`config.mk`:
```
export PLATFORM = asap7
export DESIGN_NAME = sort_engine_param_flat
export DESIGN_NICKNAME = d
export VERILOG_FILES = /design/src/rtl/sort_engine_param_if.sv /design/src/rtl/sort_engine_param.sv /design/src/flat_wrapper.sv
export SDC_FILE = /design/constraint.sdc
export NUM_CORES = 1
export LEC_CHECK = 0
export BUFFER_PORTS_ARGS = -buffer_cell BUFx2_ASAP7_75t_R
export CORE_ASPECT_RATIO = 1.2
export CORE_MARGIN = 1
export CORE_UTILIZATION = 35
export CORNER = BC
export DETAILED_ROUTE_END_ITERATION = 10
export GPL_TIMING_DRIVEN = 0
export PLACE_DENSITY = 0.5
export SLEW_MARGIN = 10
export SYNTH_ARGS = -nofsm -noshare
export SYNTH_HDL_FRONTEND = slang
export SYNTH_SLANG_ARGS = --single-unit
export TNS_END_PERCENT = 1
```
`constraint.sdc`:
```
# times in ps, capacitances in fF
create_clock -name i_clk -period 424 [get_ports i_clk]
set_input_delay 42.4 -clock i_clk [delete_from_list [all_inputs] [get_ports i_clk]]
set_output_delay 42.4 -clock i_clk [all_outputs]
set_load 1 [all_outputs]
```
`src/rtl/sort_engine_param_if.sv`:
```
// Host-side bus of the selection sort engine: load/readback port, start
// request, sort mode and status.
//
// Handshake: i_start is a single-cycle request honoured only while o_busy is
// low; the engine answers with a single-cycle o_done pulse (o_err alongside
// when N was invalid). Host writes are honoured only while o_busy is low;
// o_rd_data is a combinational view of mem[i_addr] at all times.
interface sort_engine_param_if #(
  parameter int SIZE_ADDR = 4,
  parameter int SIZE_DATA = 8
);
  logic                   i_start;
  logic [SIZE_ADDR:0]     i_num_elems;
  logic                   i_descend;
  logic                   i_signed;
  logic                   i_wr_en;
  logic [SIZE_ADDR-1:0]   i_addr;
  logic [SIZE_DATA-1:0]   i_wr_data;
  logic [SIZE_DATA-1:0]   o_rd_data;
  logic                   o_busy;
  logic                   o_done;
  logic                   o_err;
  logic [2*SIZE_ADDR-1:0] o_swap_cnt;

  // Host / testbench side
  modport master (
    output i_start, i_num_elems, i_descend, i_signed,
    output i_wr_en, i_addr, i_wr_data,
    input  o_rd_data, o_busy, o_done, o_err, o_swap_cnt
  );

  // Sort engine side
  modport slave (
    input  i_start, i_num_elems, i_descend, i_signed,
    input  i_wr_en, i_addr, i_wr_data,
    output o_rd_data, o_busy, o_done, o_err, o_swap_cnt
  );
endinterface

```
`src/rtl/sort_engine_param.sv`:
```
// In-place selection sort over an internal register-file RAM.
// One comparison per clock; ascending/descending and signed/unsigned modes
// are latched at start. The host loads and reads back the RAM through the
// same port; o_swap_cnt reports the swaps of the last sort.
// PATH_RAM names an optional preload image for flows that apply one to the
// RAM externally; the engine itself starts from whatever the host loads.
module sort_engine_param #(
  parameter int SIZE_ADDR = 4,
  parameter int SIZE_DATA = 8,
  parameter     PATH_RAM  = ""
) (
  input  logic                i_clk,
  input  logic                i_rst,
  sort_engine_param_if.slave  bus,
  output logic [2:0]          o_state
);

  localparam int DEPTH = 2 ** SIZE_ADDR;
  localparam logic [SIZE_ADDR:0]     DEPTH_N  = (SIZE_ADDR + 1)'(DEPTH);
  localparam logic [2*SIZE_ADDR-1:0] SWAP_MAX = '1;

  typedef enum logic [2:0] {
    S_IDLE  = 3'd0,
    S_CHECK = 3'd1,
    S_INIT  = 3'd2,
    S_SCAN  = 3'd3,
    S_SWAP  = 3'd4,
    S_DONE  = 3'd5
  } state_t;

  state_t                 state, state_nx;
  logic [SIZE_DATA-1:0]   mem [DEPTH];
  logic [SIZE_ADDR:0]     n_q;
  logic                   desc_q;
  logic                   sgn_q;
  logic [SIZE_ADDR-1:0]   i_q;
  logic [SIZE_ADDR-1:0]   j_q;
  logic [SIZE_ADDR-1:0]   min_idx;
  logic [SIZE_DATA-1:0]   min_val;
  logic [2*SIZE_ADDR-1:0] swap_cnt;
  logic                   last_j;
  logic                   last_i;
  logic                   n_bad;
  logic                   need_swap;

  // Strict comparison so that ties keep the earlier index.
  function automatic logic better(input logic [SIZE_DATA-1:0] a,
                                  input logic [SIZE_DATA-1:0] b,
                                  input logic desc,
                                  input logic sgn);
    logic lt;
    logic gt;
    if (sgn) begin
      lt = $signed(a) < $signed(b);
      gt = $signed(a) > $signed(b);
    end else begin
      lt = a < b;
      gt = a > b;
    end
    return desc ? gt : lt;
  endfunction

  assign last_j    = ({1'b0, j_q} == (n_q - 1'b1));
  assign last_i    = ({1'b0, i_q} == (n_q - 2'd2));
  assign n_bad     = (n_q > DEPTH_N);
  assign need_swap = (min_idx != i_q);

  assign bus.o_rd_data  = mem[bus.i_addr];
  assign bus.o_busy     = (state != S_IDLE);
  assign bus.o_done     = (state == S_DONE);
  assign bus.o_err      = (state == S_DONE) && n_bad;
  assign bus.o_swap_cnt = swap_cnt;
  assign o_state        = state;

  // State register; reset aborts any sort in flight.
  always_ff @(posedge i_clk or posedge i_rst) begin
    if (i_rst) state <= S_IDLE;
    else       state <= state_nx;
  end

  // Next-state logic.
  always_comb begin
    state_nx = state;
    case (state)
      S_IDLE:  if (bus.i_start) state_nx = S_CHECK;
      S_CHECK: state_nx = (n_bad || (n_q < 2'd2)) ? S_DONE : S_INIT;
      S_INIT:  state_nx = S_SCAN;
      S_SCAN:  if (last_j) state_nx = S_SWAP;
      S_SWAP:  state_nx = last_i ? S_DONE : S_INIT;
      S_DONE:  state_nx = S_IDLE;
      default: state_nx = S_IDLE;
    endcase
  end

  // Sort datapath: latched job parameters, loop indices, running minimum
  // and the swap counter.
  always_ff @(posedge i_clk or posedge i_rst) begin
    if (i_rst) begin
      n_q      <= '0;
      desc_q   <= 1'b0;
      sgn_q    <= 1'b0;
      i_q      <= '0;
      j_q      <= '0;
      min_idx  <= '0;
      min_val  <= '0;
      swap_cnt <= '0;
    end else begin
      case (state)
        S_IDLE: begin
          if (bus.i_start) begin
            n_q      <= bus.i_num_elems;
            desc_q   <= bus.i_descend;
            sgn_q    <= bus.i_signed;
            swap_cnt <= '0;
          end
        end
        S_CHECK: i_q <= '0;
        S_INIT: begin
          min_idx <= i_q;
          min_val <= mem[i_q];
          j_q     <= i_q + 1'b1;
        end
        S_SCAN: begin
          if (better(mem[j_q], min_val, desc_q, sgn_q)) begin
            min_idx <= j_q;
            min_val <= mem[j_q];
          end
          if (!last_j) j_q <= j_q + 1'b1;
        end
        S_SWAP: begin
          if (need_swap && (swap_cnt != SWAP_MAX)) swap_cnt <= swap_cnt + 1'b1;
          if (!last_i) i_q <= i_q + 1'b1;
        end
        default: ;
      endcase
    end
  end

  // RAM: host writes only while idle; the swap exchanges both entries on one
  // edge. Contents are deliberately not reset.
  always_ff @(posedge i_clk) begin
    if ((state == S_IDLE) && bus.i_wr_en) begin
      mem[bus.i_addr] <= bus.i_wr_data;
    end else if ((state == S_SWAP) && need_swap) begin
      mem[i_q]     <= min_val;
      mem[min_idx] <= mem[i_q];
    end
  end

endmodule

```
`src/flat_wrapper.sv`:
```
// flat-port wrapper written by rule: the top's interface ports become plain ports
module sort_engine_param_flat 
#(
  parameter int SIZE_ADDR = 4,
  parameter int SIZE_DATA = 8,
  parameter     PATH_RAM  = ""
)
  (i_clk, i_rst, o_state, bus_i_start, bus_i_num_elems, bus_i_descend, bus_i_signed, bus_i_wr_en, bus_i_addr, bus_i_wr_data, bus_o_rd_data, bus_o_busy, bus_o_done, bus_o_err, bus_o_swap_cnt);
  sort_engine_param_if #(.SIZE_ADDR(SIZE_ADDR), .SIZE_DATA(SIZE_DATA)) bus_i ();
  input  logic i_clk;
  input  logic i_rst;
  output logic [2:0] o_state;
  input wire logic [$bits(bus_i.i_start)-1:0] bus_i_start;
  input wire logic [$bits(bus_i.i_num_elems)-1:0] bus_i_num_elems;
  input wire logic [$bits(bus_i.i_descend)-1:0] bus_i_descend;
  input wire logic [$bits(bus_i.i_signed)-1:0] bus_i_signed;
  input wire logic [$bits(bus_i.i_wr_en)-1:0] bus_i_wr_en;
  input wire logic [$bits(bus_i.i_addr)-1:0] bus_i_addr;
  input wire logic [$bits(bus_i.i_wr_data)-1:0] bus_i_wr_data;
  output wire logic [$bits(bus_i.o_rd_data)-1:0] bus_o_rd_data;
  output wire logic [$bits(bus_i.o_busy)-1:0] bus_o_busy;
  output wire logic [$bits(bus_i.o_done)-1:0] bus_o_done;
  output wire logic [$bits(bus_i.o_err)-1:0] bus_o_err;
  output wire logic [$bits(bus_i.o_swap_cnt)-1:0] bus_o_swap_cnt;
  assign bus_i.i_start = bus_i_start;
  assign bus_i.i_num_elems = bus_i_num_elems;
  assign bus_i.i_descend = bus_i_descend;
  assign bus_i.i_signed = bus_i_signed;
  assign bus_i.i_wr_en = bus_i_wr_en;
  assign bus_i.i_addr = bus_i_addr;
  assign bus_i.i_wr_data = bus_i_wr_data;
  assign bus_o_rd_data = bus_i.o_rd_data;
  assign bus_o_busy = bus_i.o_busy;
  assign bus_o_done = bus_i.o_done;
  assign bus_o_err = bus_i.o_err;
  assign bus_o_swap_cnt = bus_i.o_swap_cnt;
  sort_engine_param #(.SIZE_ADDR(SIZE_ADDR), .SIZE_DATA(SIZE_DATA), .PATH_RAM(PATH_RAM)) u_core (.i_clk(i_clk), .i_rst(i_rst), .bus(bus_i), .o_state(o_state));
endmodule
```
==> results of run 1 <==
==> worst max-delay path, stage by stage, from the launching register on <==
cell,delay [ps]
DFFASRHQNx1,56
INVx2,14
BUFx6f,19
BUFx2,29
AO21x1,23
AO22x1,23
OR3x1,27
NAND2x1,22
XOR2x1,21
AND4x1,28
AO221x1,26
AOI21x1,17
BUFx3,24
OR4x1,31
OAI21x1,6
==> registers in the layout, indices dropped and copies added (netlist names), 3 cells and up <==
name / flops
u_core.o_state: 3
u_core.min_idx: 4
u_core.bus.o_swap_cnt: 8
u_core.i_q: 4
u_core.min_val: 8
u_core.n_q: 5
u_core.mem: 128
u_core.j_q: 4
==> where the power goes <==
group          internal [W]  total (W)  switching, W
clock network      0.000463   0.000736      0.000273
logic             0.0000711   0.000142     0.0000707
registers          0.000551   0.000551             0
==> kinds of logic after synthesis <==
kind of cell             count (synthesis)  share of synthesized area (%)
adder cells (fa/ha/maj)                  2                          0.131
other                                    1                         0.0218
XOR/XNOR                                23                           1.84
buffers and inverters                  293                           9.18
flip-flops                             166                           25.7
AO/OA/AOI/OAI                          648                           32.9
AND/OR/NAND/NOR                        685                           30.2
==> cells in the final DEF, fill, tap and decap left out, types with 4 or more instances in the layout <==
cell type | synthesis | layout
XOR2x2 | 11 | 11
AND4x1 | 5 | 5
OR2x2 | 99 | 99
BUFx3 | 8 | 8
AO21x1 | 276 | 276
AO221x1 | 5 | 5
OR3x1 | 87 | 87
XNOR2x2 | 11 | 11
AOI21x1 | 8 | 8
AO32x1 | 4 | 4
OR4x1 | 17 | 17
NOR2x1 | 186 | 186
DFFASRHQNx1 | 38 | 38
AO22x1 | 15 | 15
NAND2x1 | 193 | 193
BUFx2 | 146 | 202
BUFx4f | 4 | 5
BUFx16f | 0 | 16
TIEHIx1 | 1 | 38
AND2x2 | 57 | 57
OA21x2 | 161 | 161
BUFx6f | 5 | 5
OA211x2 | 147 | 147
INVx1 | 128 | 129
OAI21x1 | 22 | 22
DFFHQNx1 | 128 | 128
AND3x1 | 35 | 35
==> metrics by stage <==
stage          std cells  setup WS, ps
5_1_grt             2130          24.4
2_1_floorplan       1855          90.8
6_report            2130          26.0
3_5_place_dp        2091          42.4
4_1_cts             2130          39.0
3_3_place_gp        2091          42.7
==> what timing repair did <==
item | 4_1_cts | 5_1_grt
hold buffers | 9 | 0
endpoints found under the hold margin | 8 | 0
gates resized for setup | 0 | 0
==> layer usage <==
metal | vias up | global-route usage, %
M2 | 10068 | 30.2
M1 | 6369 | -
M6 | 6 | 0
M7 | - | 0.554
M3 | 1372 | 29.5
M4 | 176 | 4.14
M5 | 6 | 3.62
==> path summary, 6_finish.rpt <==
kind / startpoint / end / slack (ps) / cells after the start
worst max-delay path: u_core.j_q[0] / u_core.min_idx[0] / 26 / 14
worst min-delay path: bus_i_num_elems[1] / u_core.n_q[1] / 6 / 3
worst max register to register: u_core.j_q[0] / u_core.min_idx[0] / 26 / 14
worst min register to register: u_core.mem[9][1] / u_core.mem[9][1] / 50 / 2
max in group asynchronous: i_rst / u_core.bus.o_swap_cnt[4] / 337 / 2
min in group asynchronous: i_rst / u_core.min_val[4] / 40 / 2
==> final cells by class <==
class | instances | area, um^2 | area share, %
timing repair buffer | 53 | 3.86 | 1.76
inverter | 129 | 5.66 | 2.58
tap | 192 | 5.60 | 2.55
clock buffer | 24 | 6.75 | 3.08
tie | 38 | 1.66 | 0.758
clock inverter | 6 | 0.481 | 0.219
multi-input combinational | 1358 | 131 | 59.6
buffer | 164 | 12.8 | 5.83
sequential | 166 | 51.7 | 23.6
==> flow_metrics.env, run 1 <==
export IMPL_status="finished, final reports clean"
export IMPL_ios=45
export IMPL_ir_drop_mv=4.18
export IMPL_portBuffers=44
export IMPL_drc=0
export IMPL_synth_area_um2=201
export IMPL_period_share_pct=93.9
export IMPL_avgSynthCellArea_um2=0.111
export IMPL_fillCellCount=3080
export IMPL_wl_m2_um=2830
export IMPL_cts_buffers=17
export IMPL_async_flop_share_pct=22.9
export IMPL_min_period_ps=398
export IMPL_vias=17997
export IMPL_cts_sinks=166
export IMPL_leakagePower_nw=162
export IMPL_crit_fanout=10
export IMPL_htreeDepth=4
export IMPL_grt_pass1_wl_um=10700
export IMPL_yosysMostFrequentCell="AO21x1"
export IMPL_rows=96
export IMPL_crit_type="reg2reg"
export IMPL_postCtsSetupRepairBufs=0
export IMPL_synthCells=1818
export IMPL_netlist_area_leader_share_pct=18.6
export IMPL_drt_pass1_iter_count=4
export IMPL_rsz0062_at_grt="no"
export IMPL_dp_hpwl_um=5940
export IMPL_syn_to_final_growth_pct=9.11
export IMPL_overflow=0
export IMPL_crit_arrival_ps=445
export IMPL_grt_util_all_layers_pct=14.0
export IMPL_worst_slew_pin_slew_ps=251
export IMPL_totalPowerFinal_w=0.00143
export IMPL_grt_max_degree=39
export IMPL_fp_coreArea_um2=565
export IMPL_drv_cap=0
export IMPL_power_density_nw_per_um2=6510
export IMPL_setup_violations=0
export IMPL_die_area_um2=675
export IMPL_synth_seq_area_share_pct=25.7
export IMPL_antenna_cells=0
export IMPL_drt_iter0_drc=439
export IMPL_utilization_pct=38.8
export IMPL_max_slew_margin_pct=21.7
export IMPL_placed_area_um2=212
export IMPL_fin_setup_tns_ps=0
export IMPL_synth_top_cells_by_count="276 x AO21x1, 193 x NAND2x1, 186 x NOR2x1, 161 x OA21x2, 147 x OA211x2"
export IMPL_synthTopCellsByArea="DFFHQNx1 19%, AO21x1 12%, OA211x2 8.5%"
export IMPL_finClkSkew_ps=8.70
export IMPL_end_kind="flop"
export IMPL_root_buffer="BUFx8"
export IMPL_max_freq_mhz=2510
export IMPL_wl_m4_um=837
export IMPL_top_layer="M7"
export IMPL_ys_warnings_count=1
export IMPL_cts_tree="built"
export IMPL_routed_wl_um=7980
export IMPL_clkTransAtPathRegs_ps=11
export IMPL_wl_per_cell_um=3.75
export IMPL_nets=1950
export IMPL_hold_slack_ps=5.69
export IMPL_cts_buffer_depth=2
export IMPL_first_global_vias=15066
export IMPL_min_path_type="in2reg"
export IMPL_initial_core_util_pct=35.6
export IMPL_synth_cell_type_count=41
export IMPL_layout_drive_gt1_share_pct=38.3
export IMPL_drtAntennaViolNets=0
export IMPL_wl_m3_um=3990
export IMPL_finalMaxSlewViolations=0
export IMPL_synth_top_area_cell="DFFHQNx1"
export IMPL_hold_viol_final=0
export IMPL_clkLatencyLatePin_ps=66
export IMPL_die_x_um=23.9
export IMPL_synth_seq_cells=166
export IMPL_final_area_um2=219
export IMPL_routabilityCongestion=0.698
export IMPL_die_height_um=28.3
export IMPL_avgViaCountPerCell=8.45
export IMPL_start_kind="flop"
export IMPL_synthFlopType="DFFHQNx1"
export IMPL_cp_required_ps=471
No activity file was read; power rests on OpenSTA's default activity.
==> run 2, diff against run 1 <==
--- a/config.mk
+++ b/config.mk
@@ -5,6 +5,7 @@
 export SDC_FILE = /design/constraint.sdc
 export NUM_CORES = 1
 export LEC_CHECK = 0
+export ABC_AREA = 1
 export BUFFER_PORTS_ARGS = -buffer_cell BUFx2_ASAP7_75t_R
 export CORE_ASPECT_RATIO = 1.2
 export CORE_MARGIN = 1
@@ -13,7 +14,6 @@
 export DETAILED_ROUTE_END_ITERATION = 10
 export GPL_TIMING_DRIVEN = 0
 export PLACE_DENSITY = 0.5
-export SLEW_MARGIN = 10
 export SYNTH_ARGS = -nofsm -noshare
 export SYNTH_HDL_FRONTEND = slang
 export SYNTH_SLANG_ARGS = --single-unit
==> flow_metrics.env, run 2 <==
export IMPL_status="finished, final reports clean"
export IMPL_power_density_nw_per_um2=26300
export IMPL_rr_startpoint="u_core.i_q[1]"
export IMPL_synth_area_um2=213
export IMPL_rsz0062_at_grt="no"
export IMPL_wl_m4_um=706
export IMPL_drt_iter0_drc=409
export IMPL_rows=99
export IMPL_die_x_um=24.5
export IMPL_r2r_slack_ps=23
export IMPL_antenna_cells=0
export IMPL_r2r_end="u_core.mem[10][0]"
export IMPL_nets=2051
export IMPL_final_cell_mix="502 x AO21x1, 396 x NOR2x1, 145 x BUFx2, 138 x INVx1, 128 x DFFHQNx1"
export IMPL_avgViaCountPerCell=8.25
export IMPL_min_delay_start="bus_i_num_elems[0]"
export IMPL_clkTransAtPathRegs_ps=13
export IMPL_finClkSkew_ps=8.80
export IMPL_post_place_cells=2199
export IMPL_vias=18470
export IMPL_cts_buffers=17
export IMPL_async_flop_share_pct=22.9
export IMPL_worst_slew_pin_slew_ps=255
export IMPL_netlist_area_leader_share_pct=20.6
export IMPL_syn_to_final_growth_pct=9.35
export IMPL_drt_pass1_iter_count=4
export IMPL_drv_cap=0
export IMPL_critical_path_max_stage_delay_ps=55
export IMPL_finalMaxSlewViolations=0
export IMPL_fillCellCount=3191
export IMPL_max_slew_margin_pct=20.3
export IMPL_routed_wl_um=8210
export IMPL_max_freq_mhz=2500
export IMPL_largest_register="u_core.mem"
export IMPL_hold_end="u_core.n_q[0]"
export IMPL_worstSetupStartpoint="u_core.i_q[1]"
export IMPL_initial_core_util_pct=35.4
export IMPL_grt_util_all_layers_pct=13.8
export IMPL_cts_buffer_depth=2
export IMPL_crit_fanout=10
export IMPL_wl_m2_um=3050
export IMPL_synth_top_area_cell="AO21x1"
export IMPL_rr_worst_depth=11
export IMPL_synth_seq_area_share_pct=24.3
export IMPL_cts_resized=0
export IMPL_wl_m3_um=4000
export IMPL_leakagePower_nw=134
export IMPL_cp_required_ps=483
export IMPL_min_period_ps=401
export IMPL_grt_pass1_wl_um=11100
export IMPL_synth_seq_cells=166
export IMPL_crit_arrival_ps=460
export IMPL_slowest_stage="DFFASRHQNx1"
export IMPL_avgSynthCellArea_um2=0.111
export IMPL_crit_type="reg2reg"
export IMPL_cts_tree="built"
export IMPL_dp_hpwl_um=6190
export IMPL_min_path_cells=3
export IMPL_first_global_vias=15755
export IMPL_regArea_um2=51.7
export IMPL_portBuffers=41
export IMPL_ios=45
export IMPL_grt_max_degree=39
export IMPL_yosysMostFrequentCell="AO21x1"
export IMPL_ys_warnings_count=1
export IMPL_period_share_pct=94.5
export IMPL_crit_family="buffers and inverters"
export IMPL_routabilityCongestion=0.681
export IMPL_wl_per_cell_um=3.67
export IMPL_multi_input_area_um2=141
export IMPL_synthFlopType="DFFHQNx1"
export IMPL_min_path_type="in2reg"
export IMPL_drtAntennaViolNets=0
export IMPL_worst_path_buf_inv=4
export IMPL_layoutNonFillerInstCount=2239
export IMPL_setup_violations=0
export IMPL_start_kind="flop"
export IMPL_totalPowerFinal_w=0.00611
export IMPL_die_area_um2=711
export IMPL_clkLatencyLatePin_ps=68
export IMPL_cts_sinks=166
export IMPL_largest_reg_flops=128
export IMPL_fp_coreArea_um2=600
export IMPL_synth_cell_type_count=40
export IMPL_root_buffer="BUFx8"
export IMPL_hold_viol_final=0
export IMPL_crit_chain="BUFx3 > NOR2x1 > INVx1 > BUFx2 > OAI21x1 > OA211x2 > NOR2x1 > BUFx2 > NOR2x1 > AO21x1 > AO21x1"
export IMPL_synth_top_cells_by_count="502 x AO21x1, 396 x NOR2x1, 138 x INVx1, 128 x DFFHQNx1, 115 x OAI21x1"
export IMPL_end_kind="flop"
export IMPL_htreeDepth=4
export IMPL_overflow=0
export IMPL_fin_setup_tns_ps=0
export IMPL_layout_drive_gt1_share_pct=18.2
export IMPL_drc=0
export IMPL_die_height_um=29.0
export IMPL_ir_drop_mv=5.52
export IMPL_synthCells=1923
export IMPL_synthTopCellsByArea="AO21x1 21%, DFFHQNx1 18%, NOR2x1 16%"
export IMPL_crit_top_cell="NOR2x1"
export IMPL_final_common_cell="AO21x1"
run 2: changes by cell type after synthesis, sizes merged, moves of 87 or more:
cell | previous run | this run
AO21 | 276 | 502
NOR2 | 186 | 398
OA211 | 147 | 7
OA21 | 161 | 48
NAND2 | 193 | 91
OR2 | 99 | 0
OAI21 | 22 | 115
OR3 | 87 | 0
run 2: stage by stage:
stage,util [%],worst slack [ps],instance area (um^2),hold WS [ps]
final,38.7,23.4,233,2.51
after global routing,38.7,27.5,233,1.55
after CTS,38.7,41.8,233,1.31
after detailed placement,37.1,40.5,223,44.0
after global placement,37.1,38.7,223,43.4
after floorplan,-,110,214,42.0
run 2: logic make-up after synthesis:
logic type	synth area share (%)
AND/OR/NAND/NOR	27.0
flip-flops	24.3
AO/OA/AOI/OAI	37.8
other	0.0206
XOR/XNOR	1.44
buffers and inverters	9.47
run 2: how the worst max path moves through the flow:
stage	cells after the start	endpoint
2_1_floorplan	18	u_core.min_val[2]
3_3_place_gp	11	u_core.mem[10][7]
3_5_place_dp	11	u_core.mem[13][7]
4_1_cts	11	u_core.min_val[7]
5_1_grt	11	u_core.mem[10][0]
6_report	11	u_core.mem[10][0]
run 2: what timing repair did:
item | in CTS | in global routing
setup buffers | 0 | 0
hold buffers | 8 | 0
endpoints found under the hold margin | 7 | 0
run 2: final cells by class:
cell class	instances	share of cell area [%]
repair buffers	49	1.54
tie cells	38	0.715
clock buffers	20	2.71
inverters	149	2.90
well taps	198	2.48
plain buffers	156	5.77
multi-input cells	1451	60.5
flip-flops and latches	166	22.2
clock inverters	12	1.13
run 2: report_power, final:
part	switching [W]	internal, W	total, W
clock network	0.000316	0.000459	0.000775
logic	0.00225	0.00149	0.00374
registers	0.000513	0.00108	0.00160
run 2: per-layer routing:
metal | global-route usage, % | vias to the layer above | share of wire (%)
M6 | 0.0617 | 11 | 0.12
M5 | 4.95 | 17 | 4.9
M1 | - | 6637 | -
M7 | 0.725 | - | 0.61
M3 | 28.3 | 1328 | 49
M2 | 30.2 | 10233 | 37
M4 | 3.29 | 244 | 8.6
run 2: worst register-to-register path, stage by stage (launching register included):
cell and delay, ps:
DFFASRHQNx1 55, BUFx3 31, NOR2x1 32, INVx1 45, BUFx2 41, OAI21x1 18
OA211x2 24, NOR2x1 37, BUFx2 51, NOR2x1 27, AO21x1 18, AO21x1 15
==> run 3, diff against run 2 <==
--- a/config.mk
+++ b/config.mk
@@ -6,14 +6,14 @@
 export NUM_CORES = 1
 export LEC_CHECK = 0
 export ABC_AREA = 1
-export BUFFER_PORTS_ARGS = -buffer_cell BUFx2_ASAP7_75t_R
 export CORE_ASPECT_RATIO = 1.2
 export CORE_MARGIN = 1
 export CORE_UTILIZATION = 35
 export CORNER = BC
 export DETAILED_ROUTE_END_ITERATION = 10
+export DONT_BUFFER_PORTS = 1
 export GPL_TIMING_DRIVEN = 0
-export PLACE_DENSITY = 0.5
+export PLACE_DENSITY = 0.49
 export SYNTH_ARGS = -nofsm -noshare
 export SYNTH_HDL_FRONTEND = slang
 export SYNTH_SLANG_ARGS = --single-unit
==> flow_metrics.env, run 3 (same netlist as run 2, synthesis figures left out) <==
export IMPL_die_height_um=29.0
export IMPL_m2_usage_pct=29.7
export IMPL_clkTransAtPathRegs_ps=12
export IMPL_portBuffers=0
export IMPL_layout_drive_gt1_share_pct=17.1
export IMPL_rows=99
export IMPL_dp_hpwl_um=6240
export IMPL_rr_worst_depth=13
export IMPL_drt_pass1_iter_count=6
export IMPL_slowest_stage="DFFASRHQNx1"
export IMPL_grt_util_all_layers_pct=13.8
export IMPL_cts_hold_buf=22
export IMPL_layoutNonFillerInstCount=2212
export IMPL_crit_fanout=10
export IMPL_finalMaxSlewViolations=0
export IMPL_power_density_nw_per_um2=26300
export IMPL_grt_max_degree=39
export IMPL_max_freq_mhz=2510
export IMPL_vias=18387
export IMPL_period_share_pct=93.9
export IMPL_avgViaCountPerCell=8.31
export IMPL_leakagePower_nw=133
export IMPL_cp_required_ps=473
export IMPL_use_m3_pct=29.2
export IMPL_die_x_um=24.5
export IMPL_cts_sinks=166
export IMPL_root_buffer="BUFx8"
export IMPL_largest_register="u_core.mem"
export IMPL_setup_violations=0
export IMPL_cts_resized=0
export IMPL_largest_reg_flops=128
export IMPL_crit_arrival_ps=447
export IMPL_wl_per_cell_um=3.68
export IMPL_first_global_vias=15717
export IMPL_max_slew_margin_pct=17.3
export IMPL_drv_cap=0
export IMPL_rsz0062_at_grt="no"
export IMPL_cts_buffer_depth=2
export IMPL_dpl_worst_slack_ps=42.9
export IMPL_cts_buffers=17
export IMPL_ios=45
export IMPL_end_kind="flop"
export IMPL_drtAntennaViolNets=0
export IMPL_die_area_um2=711
export IMPL_clkLatencyLatePin_ps=68
export IMPL_min_period_ps=398
export IMPL_post_place_cells=2158
export IMPL_top_usage_layer="M2"
export IMPL_ir_drop_mv=5.47
export IMPL_grtUsagem4_pct=3.64
export IMPL_fin_setup_tns_ps=0
export IMPL_cts_tree="built"
export IMPL_crit_chain="BUFx3 > INVx2 > NOR2x1 > INVx2 > BUFx3 > OA221x2 > AO21x1 > AO21x1 > AND2x2 > BUFx2 > AOI21x1 > OAI21x1 > NAND2x1"
export IMPL_htreeDepth=4
export IMPL_routabilityCongestion=0.661
export IMPL_critical_path_max_stage_delay_ps=44
export IMPL_regArea_um2=51.7
export IMPL_fp_coreArea_um2=600
export IMPL_nets=2024
export IMPL_fillCellCount=3110
export IMPL_initial_core_util_pct=35.4
export IMPL_drc=0
export IMPL_routed_wl_um=8150
export IMPL_antenna_cells=0
export IMPL_drt_iter0_drc=337
export IMPL_final_common_cell="AO21x1"
export IMPL_status="finished, final reports clean"
export IMPL_min_path_type="in2reg"
export IMPL_finClkSkew_ps=8.51
export IMPL_min_path_cells=3
export IMPL_grt_pass1_wl_um=11100
export IMPL_crit_type="reg2reg"
export IMPL_multi_input_area_um2=141
export IMPL_worst_slew_pin_slew_ps=265
export IMPL_postCtsSetupRepairBufs=0
export IMPL_layout_setup_ws_ps=26.1
export IMPL_overflow=0
export IMPL_syn_to_final_growth_pct=8.39
export IMPL_hold_viol_final=0
export IMPL_final_cell_mix="502 x AO21x1, 396 x NOR2x1, 138 x INVx1, 128 x DFFHQNx1, 118 x BUFx2"
export IMPL_start_kind="flop"
[run 3: cell type report]
cell class	instances	area share (%)
Tie cell	38	0.721
Multi-Input combinational cell	1451	61.1
Clock buffer	17	2.30
Sequential cell	166	22.4
Clock inverter	15	1.54
Inverter	149	2.92
Timing Repair Buffer	22	0.696
Tap cell	198	2.50
Buffer	156	5.82
[run 3: power by group]
| part | switching [W] | internal [W] | total (W) |
|---|---|---|---|
| clock | 0.000340 | 0.000403 | 0.000743 |
| sequential | 0.000507 | 0.00108 | 0.00159 |
| combinational | 0.00224 | 0.00149 | 0.00373 |
| total | 0.00309 | 0.00297 | 0.00606 |
[run 3: worst max-delay path, delay by kind of cell (launching register included)]
kind | cells | cell delay, ps
AOI/OAI and AO/OA | 5 | 95
and+or+nand+nor | 3 | 73
DFF | 1 | 44
buffers and inverters | 5 | 140
[run 3: path summary, 6_finish.rpt]
check / from / to / slack [ps]
worst min-delay path: bus_i_start / u_core.o_state[2] / 6
max in group asynchronous: i_rst / u_core.n_q[2] / 347
worst max register to register: u_core.i_q[0] / u_core.min_val[7] / 26
min in group asynchronous: i_rst / u_core.bus.o_swap_cnt[6] / 16
worst min register to register: u_core.bus.o_swap_cnt[0] / u_core.bus.o_swap_cnt[0] / 45
worst max-delay path: u_core.i_q[0] / u_core.min_val[7] / 26
[run 3: metrics by stage]
step                utilization, %  total power, W  hold slack, ps  cell area [um^2]
finish                        38.4         0.00606            5.70               231
global route                  38.4         0.00621            4.20               231
CTS                           38.4         0.00603            2.16               231
detailed placement            36.6         0.00526            44.4               220
global placement              36.6         0.00524            43.4               220
floorplan                        -         0.00455            42.0               214
[run 3: metal layers]
| metal | up-vias | routed length (um) |
|---|---|---|
| M5 | 10 | 335 |
| M3 | 1279 | 4090 |
| M1 | 6582 | - |
| M2 | 10303 | 2980 |
| M6 | 6 | 3 |
| M7 | - | 13 |
| M4 | 207 | 720 |
